--- src/rtl/counter_mod_param.sv ---
// Parametrised modulo counter: up-by-STEP, down, up-by-1 and load modes, with cascade cin/tc.
// Define COUNTER_SAT_EN to make counting saturate at the range bounds instead of wrapping.
module counter_mod_param #(
    parameter int unsigned WIDTH   = 4,
    parameter int unsigned STEP    = 3,
    parameter int unsigned MODULUS = 16
) (
    input  logic             clk,
    input  logic             reset,
    input  logic             enable,
    input  logic             cin,
    input  logic [1:0]       mode,
    input  logic [WIDTH-1:0] D,
    output logic [WIDTH-1:0] Q,
    output logic             rco,
    output logic             load,
    output logic             tc
);

    localparam logic [WIDTH:0]   ModExt  = (WIDTH + 1)'(MODULUS);
    localparam logic [WIDTH:0]   StepExt = (WIDTH + 1)'(STEP);
    localparam logic [WIDTH-1:0] MaxQ    = WIDTH'(MODULUS - 1);

    logic [WIDTH-1:0] q_q, q_d;
    logic             rco_q, rco_d;
    logic             load_q, load_d;
    logic [WIDTH-1:0] cnt_next;
    logic [WIDTH-1:0] d_clamp;
    logic [WIDTH:0]   sum_step;
    logic             ovf;

    // One extra bit so Q+STEP cannot overflow before the modulus compare.
    assign sum_step = {1'b0, q_q} + StepExt;
    assign d_clamp  = ({1'b0, D} >= ModExt) ? MaxQ : D;

    // ovf is the wrap (or clamp) condition of the selected count mode; it drives both rco and tc.
    always_comb begin
        cnt_next = q_q;
        ovf      = 1'b0;
        case (mode)
            2'b00: begin
                ovf = (sum_step >= ModExt);
`ifdef COUNTER_SAT_EN
                cnt_next = ovf ? MaxQ : sum_step[WIDTH-1:0];
`else
                cnt_next = ovf ? WIDTH'(sum_step - ModExt) : sum_step[WIDTH-1:0];
`endif
            end
            2'b01: begin
                ovf = (q_q == '0);
`ifdef COUNTER_SAT_EN
                cnt_next = ovf ? '0 : q_q - WIDTH'(1);
`else
                cnt_next = ovf ? MaxQ : q_q - WIDTH'(1);
`endif
            end
            2'b10: begin
                ovf = (q_q == MaxQ);
`ifdef COUNTER_SAT_EN
                cnt_next = ovf ? MaxQ : q_q + WIDTH'(1);
`else
                cnt_next = ovf ? '0 : q_q + WIDTH'(1);
`endif
            end
            default: begin
                cnt_next = q_q;
                ovf      = 1'b0;
            end
        endcase
    end

    always_comb begin
        q_d    = q_q;
        rco_d  = 1'b0;
        load_d = 1'b0;
        if (enable) begin
            if (mode == 2'b11) begin
                q_d    = d_clamp;
                load_d = 1'b1;
            end else if (cin) begin
                q_d   = cnt_next;
                rco_d = ovf;
            end
        end
    end

    always_ff @(posedge clk) begin
        if (!reset) begin
            q_q    <= '0;
            rco_q  <= 1'b0;
            load_q <= 1'b0;
        end else begin
            q_q    <= q_d;
            rco_q  <= rco_d;
            load_q <= load_d;
        end
    end

    assign Q    = q_q;
    assign rco  = rco_q;
    assign load = load_q;
    assign tc   = enable & cin & ovf;

endmodule

--- config.mk ---
export PLATFORM = ihp-sg13g2
export DESIGN_NAME = counter_mod_param
export DESIGN_NICKNAME = d
export VERILOG_FILES = /design/src/rtl/counter_mod_param.sv
export SDC_FILE = /design/constraint.sdc
export NUM_CORES = 1
export LEC_CHECK = 0
export BUFFER_PORTS_ARGS = -buffer_cell sg13g2_buf_2
export CAP_MARGIN = 5
export CORE_AREA = 17 17 80 83
export DETAILED_ROUTE_END_ITERATION = 8
export DIE_AREA = 0 0 97 100
export SKIP_CTS_REPAIR_TIMING = 1
export SLEW_MARGIN = 20
export SYNTH_ARGS = -nofsm -noshare
export SYNTH_HDL_FRONTEND = slang
export SYNTH_SLANG_ARGS = --single-unit
--- constraint.sdc ---
create_clock -name clk -period 1 [get_ports clk]
set_input_delay 0.05 -clock clk [delete_from_list [all_inputs] [get_ports clk]]
set_output_delay 0.05 -clock clk [all_outputs]
set_load 0.03 [all_outputs]
==> results.cfg, run 1 <==
[status]
violations = setup timing
status = complete, but fails checks

[cts]
cts_inserted_buffers = 3
cts_tree = done
clkTransAtPathRegs_ns = 0.04
htreeDepth = 1
root_buffer = buf_2
cts_buffer_depth = 2
cts.sinks = 6
clock_latency_ns = 0.15

[route]
vias = 572
post_drt_wl_per_cell_um = 19.8
viasPerCell = 5.40
wl_um = 2100
dr.pass1.iters = 4
drt_iter0_drc = 38
drc_errors = 0
ant_nets = 0

[power_and_ir_drop]
swShare = 0.238
p_clk_frac = 0.204
pwr-share-comb = 0.231
power_density_nw_per_um2 = 528
p_leak_nw = 163
seq_power_share = 0.565
ir_drop_mv = 2.81
p_total_mw = 0.630
power_switching_mw = 0.150
intPower_mw = 0.480

[logic_synthesis]
synth_comb_area_leader = simple AND/OR/NAND/NOR gates
synth_simple_gate_area_frac = 0.347
ys_seq_area_frac = 0.329
synth_mux_area_frac = 0
syn-cell-area_um2 = 894
yosys_warnings = 1
yosys.area.top_type = dfrbpq_1
ys.flop_type = dfrbpq_1
synth_top_area_share = 0.329
synth_compound_area_frac = 0.217
syn_inst = 69
synthTopCellsByArea = dfrbpq_1, o21ai_1, a21oi_1
synth_cell_types = 22
avgSynthCellArea_um2 = 13.0
ys_seq_elements = 6
synthXorXnorAreaFrac = 0.0162

[place]
placed_area_um2 = 1090
dpl.hpwl_um = 1630
finalWeightedCongestion = 0.448
portBuffers = 16
dpl.cell_count = 95

[critical_path]
crit_family = simple AND/OR/NAND/NOR gates
crit_start = Q[2]
end_kind = primary output
critPathRequiredTime_ns = 0.95
reg2reg_from = Q[2]
cp.arrival_ns = 0.96
critPathKind = reg2out
ff2ff_path_depth = 5
cp_slowest_cell = dfrbpq_2
worstPathMaxFanout = 7
path_buf_inv = 1
crit_chain = nor2b_1, nand2_1, o21ai_1, and3_2, buf_8
slowest_delay_ns = 0.22
cp.depth = 5
startpoint_type = flop

[timing]
drv_fanout = 0
finalSetupViolCount = 1
worstMarginPinSlew_ns = 0.169
skew_ns = 0.00205
fin_crit_ns = 1.01
finalHoldViolations = 0
fmax_ghz = 0.993
slew_headroom = 0.933
postLayoutSetupSlackWorst_ns = -0.00657
rsz0062_at_grt = yes
fin_crit_sh = 1.01
slew_violations = 0

[finish]
layout_commonest_cell = buf_2
final_cells = 106
nets = 117
drive_gt1_frac = 0.236
multi_input_area_um2 = 519
seqCellArea_um2 = 299
area_growth_pct = 33.5
fin_area_um2 = 1190
fillers = 275
final_cell_mix = buf_2, buf_1, o21ai_1
antenna_cells = 0

[die]
pin_count = 17
die-area_um2 = 9700
rows = 16
taps = 0
core_area_um2 = 3770
initial_core_util = 0.237
die_width_um = 97
die_h_um = 100

[run]
drv_cap = 0

[global_routing]
grt_max_degree = 9
antenna_found_initial = 0
grt_use_metal3 = 0.0482
gr-usage-metal2 = 0.0815
top_usage_layer = Metal2
grt_pass1_wl_um = 3220
grt_overflow = 0
grt_use_total = 0.0312
use_metal4 = 0
grt_pass1_vias = 525

[min_path]
hold_depth = 2
hp-class = in2reg
hold_path_startpoint = reset
## worst register-to-register path, stage delays in order, from the launching register on
cell and delay (ns):
dfrbpq_2 0.22, nor2b_1 0.15, nand2_1 0.09, o21ai_1 0.09, and3_2 0.17, and3_1 0.12
## routing by layer
layer   vias to the layer above  wire (um)
Metal4                        0         65
Metal2                      248       1130
Metal3                       12        897
Metal5                        -          0
Metal1                      312          -
## worst paths after layout
| check | end | slack, ns |
|---|---|---|
| min | rco | 0.06 |
| max reg2reg | rco | 0.05 |
| min reg2reg | Q[2] | 0.42 |
| max | tc | -0.007 |
## sequential cells by signal, summed over array words and instances, names as in the netlist
register and count:
load 1, Q 4, rco 1
## per-stage QoR
step                hold slack [ns]  setup slack, ns   util   TNS, ns
floorplan                     0.140           0.0162      -         0
global placement              0.215           0.0853  0.289         0
detailed placement            0.220           0.0789  0.289         0
CTS                          0.0596          -0.0144  0.299   -0.0144
global route                 0.0522          -0.0827  0.316    -0.113
finish                       0.0598         -0.00657  0.316  -0.00657
## cell type report
type	count	share of cell area
clock buffer	4	0.0289
tie	6	0.0365
sequential	6	0.251
timing repair buffer	31	0.226
inverter	5	0.0228
multi-input combinational	54	0.435
## power by group through the flow
stage	clock [mW]	sequential, mW	combinational, mW
2_1_floorplan	0	0.372	0.0751
3_3_place_gp	0	0.362	0.128
3_5_place_dp	0	0.363	0.129
4_1_cts	0.132	0.359	0.130
5_1_grt	0.147	0.357	0.162
6_report	0.129	0.356	0.146
## cells in the mapped netlist (2+ instances only)
cell type and number:
nor2_1 2, and2_1 3, inv_1 5, a21oi_1 8, a221oi_1 2, nor3_1 2
nand3_1 5, nor2b_1 4, nand3b_1 2, and3_1 2, dfrbpq_1 6, nand2b_1 4
nand2_1 7, o21ai_1 9
## cells by family after synthesis
family / count (synthesis)
buffers and inverters: 8
xor gates and xnor gates: 1
other: 1
DFF: 6
AOI/OAI and AO/OA: 20
and+or+nand+nor: 33
Power figures use the tool's default switching activity.
==> inputs of run 2 (changes only) <==
--- a/config.mk
+++ b/config.mk
@@ -5,6 +5,7 @@
 export SDC_FILE = /design/constraint.sdc
 export NUM_CORES = 1
 export LEC_CHECK = 0
+export ABC_AREA = 1
 export BUFFER_PORTS_ARGS = -buffer_cell sg13g2_buf_2
 export CAP_MARGIN = 5
 export CORE_AREA = 17 17 80 83
==> results.cfg, run 2 <==
[status]
status = completed

[power_and_ir_drop]
ir_drop_mv = 4.72
p_leak_nw = 165
p_total_mw = 0.607
power_density_nw_per_um2 = 518

[logic_synthesis]
ys_seq_elements = 6
synth_cell_types = 19
synthTopCellsByCount = nand2_1, a21oi_1, dfrbpq_1, inv_1
ys_seq_area_frac = 0.333
ys.flop_type = dfrbpq_1
synth_top_area_share = 0.333
syn_inst = 74
avgSynthCellArea_um2 = 11.9
yosys_warnings = 1
syn-cell-area_um2 = 884
synthTopCellsByArea = dfrbpq_1, nand2_1, a21oi_1
yosysMostFrequentCell = nand2_1
yosys.area.top_type = dfrbpq_1

[min_path]
hold_path_startpoint = reset
hp-class = in2reg
hold_depth = 3
min_to = Q[0]

[route]
wl_um = 1950
ant_nets = 0
dr.pass1.iters = 4
post_drt_wl_per_cell_um = 18.9
viasPerCell = 5.12
vias = 527
drc_errors = 0
drt_iter0_drc = 41

[finish]
drive_gt1_frac = 0.408
seqCellArea_um2 = 301
nets = 115
area_growth_pct = 32.6
antenna_cells = 0
fillers = 271
final_cell_mix = nand2_1, buf_2, tiehi, a21oi_1, buf_1
multi_input_area_um2 = 526
largest_register_ffs = 4

[timing]
worstMarginPinSlew_ns = 0.166
hold_slack_ns = 0.0859
slew_headroom = 0.934
finalSetupViolCount = 0
slew_violations = 0
rsz0062_at_grt = yes
fmax_ghz = 1.04
finalHoldViolations = 0
drv_fanout = 0
skew_ns = 0.00192
fin_crit_sh = 0.960
fin_crit_ns = 0.960
postLayoutSetupSlackWorst_ns = 0.0404

[place]
portBuffers = 16
finalWeightedCongestion = 0.471
dpl.hpwl_um = 1520
pre_cts_ws_ns = 0.0901

[cts]
cts.sinks = 6
clock_latency_ns = 0.14
clkTransAtPathRegs_ns = 0.03
cts_tree = done
cts_buffer_depth = 2
cts_inserted_buffers = 3
htreeDepth = 1
root_buffer = buf_2

[critical_path]
cp.arrival_ns = 0.91
critPathKind = reg2out
slowest_delay_ns = 0.22
worstPathMaxFanout = 6
end_kind = primary output
critPathRequiredTime_ns = 0.95
r2r_setup_slack_ns = 0.05
cp_slowest_cell = dfrbpq_2
r2r-end = Q[3]
path_buf_inv = 2
crit_chain = inv_2, nand2_2, nand3_1, nor3_2, nor3_2, nor2_2, buf_8
crit_family = simple AND/OR/NAND/NOR gates
ff2ff_path_depth = 10
reg2reg_from = Q[0]
startpoint_type = flop
cp_common_cell = nor3_2
crit_start = Q[0]

[die]
pin_count = 17
core_area_um2 = 3770
die-area_um2 = 9700
die_width_um = 97
die_h_um = 100
taps = 0
rows = 16
initial_core_util = 0.234

[run]
drv_cap = 0

[global_routing]
grt_max_degree = 9
grt_use_total = 0.0274
antenna_found_initial = 0
grt_pass1_vias = 506
grt_pass1_wl_um = 2900
grt_overflow = 0
[run 2: cell types whose count changed after synthesis, sizes merged, moves of 2 or more]
| cell | change |
|---|---|
| and2 | -3 |
| nand2 | +16 |
| nand3b | -2 |
| nor2 | +4 |
| nand2b | -4 |
| o21ai | -4 |
| buf | -2 |
| inv | +5 |
[run 2: final cells by class]
type	instances	share of cell area
timing repair buffer	22	0.173
tie	6	0.0372
clock buffer	3	0.0232
sequential	6	0.257
multi-input combinational	56	0.449
inverter	10	0.0604
[run 2: kinds of logic after synthesis]
family / Yosys count / synth area share
flops: 6 / 0.333
simple gates: 42 / 0.409
compound gates: 14 / 0.156
buf+inv: 11 / 0.0945
other cells: 1 / 0.00821
[run 2: worst max path at each step]
stage	cells past startpoint	endpoint	slack, ns
finish	7	tc	0.04
global route	10	Q[3]	-0.06
CTS	7	tc	-0.04
detailed placement	8	Q[3]	0.09
global placement	9	Q[3]	0.1
floorplan	6	tc	0.08
[run 2: per-stage QoR]
| stage | setup TNS [ns] | instance area [um2] | instances | utilization |
|---|---|---|---|---|
| floorplan | 0 | 920 | 79 | - |
| global placement | 0 | 1060 | 95 | 0.280 |
| detailed placement | 0 | 1060 | 95 | 0.280 |
| CTS | -0.0432 | 1090 | 98 | 0.288 |
| global route | -0.106 | 1170 | 103 | 0.311 |
| finish | 0 | 1170 | 103 | 0.311 |
[run 2: power breakdown]
part	internal (mW)	total [mW]	switching [mW]
clock network	0.0587	0.105	0.0466
registers	0.345	0.359	0.0138
logic	0.0578	0.142	0.0842
total	0.462	0.607	0.145
[run 2: per-layer routing]
metal	share of wire	GRT usage	up-vias	wire [um]
Metal1	-	-	293	-
Metal2	0.65	0.0757	230	1260
Metal3	0.35	0.0395	4	675
Metal4	0.0051	0	0	10
Metal5	0	0	-	0
[run 2: worst reg2reg max path, stage by stage, from the launching register on]
cell,delay [ns]
dfrbpq_2,0.22
inv_2,0.04
nand2_2,0.07
nand3_1,0.07
buf_1,0.08
nand2_1,0.05
nor2b_1,0.08
nor2_2,0.04
nand2_1,0.04
nand2_1,0.07
a21oi_2,0.07
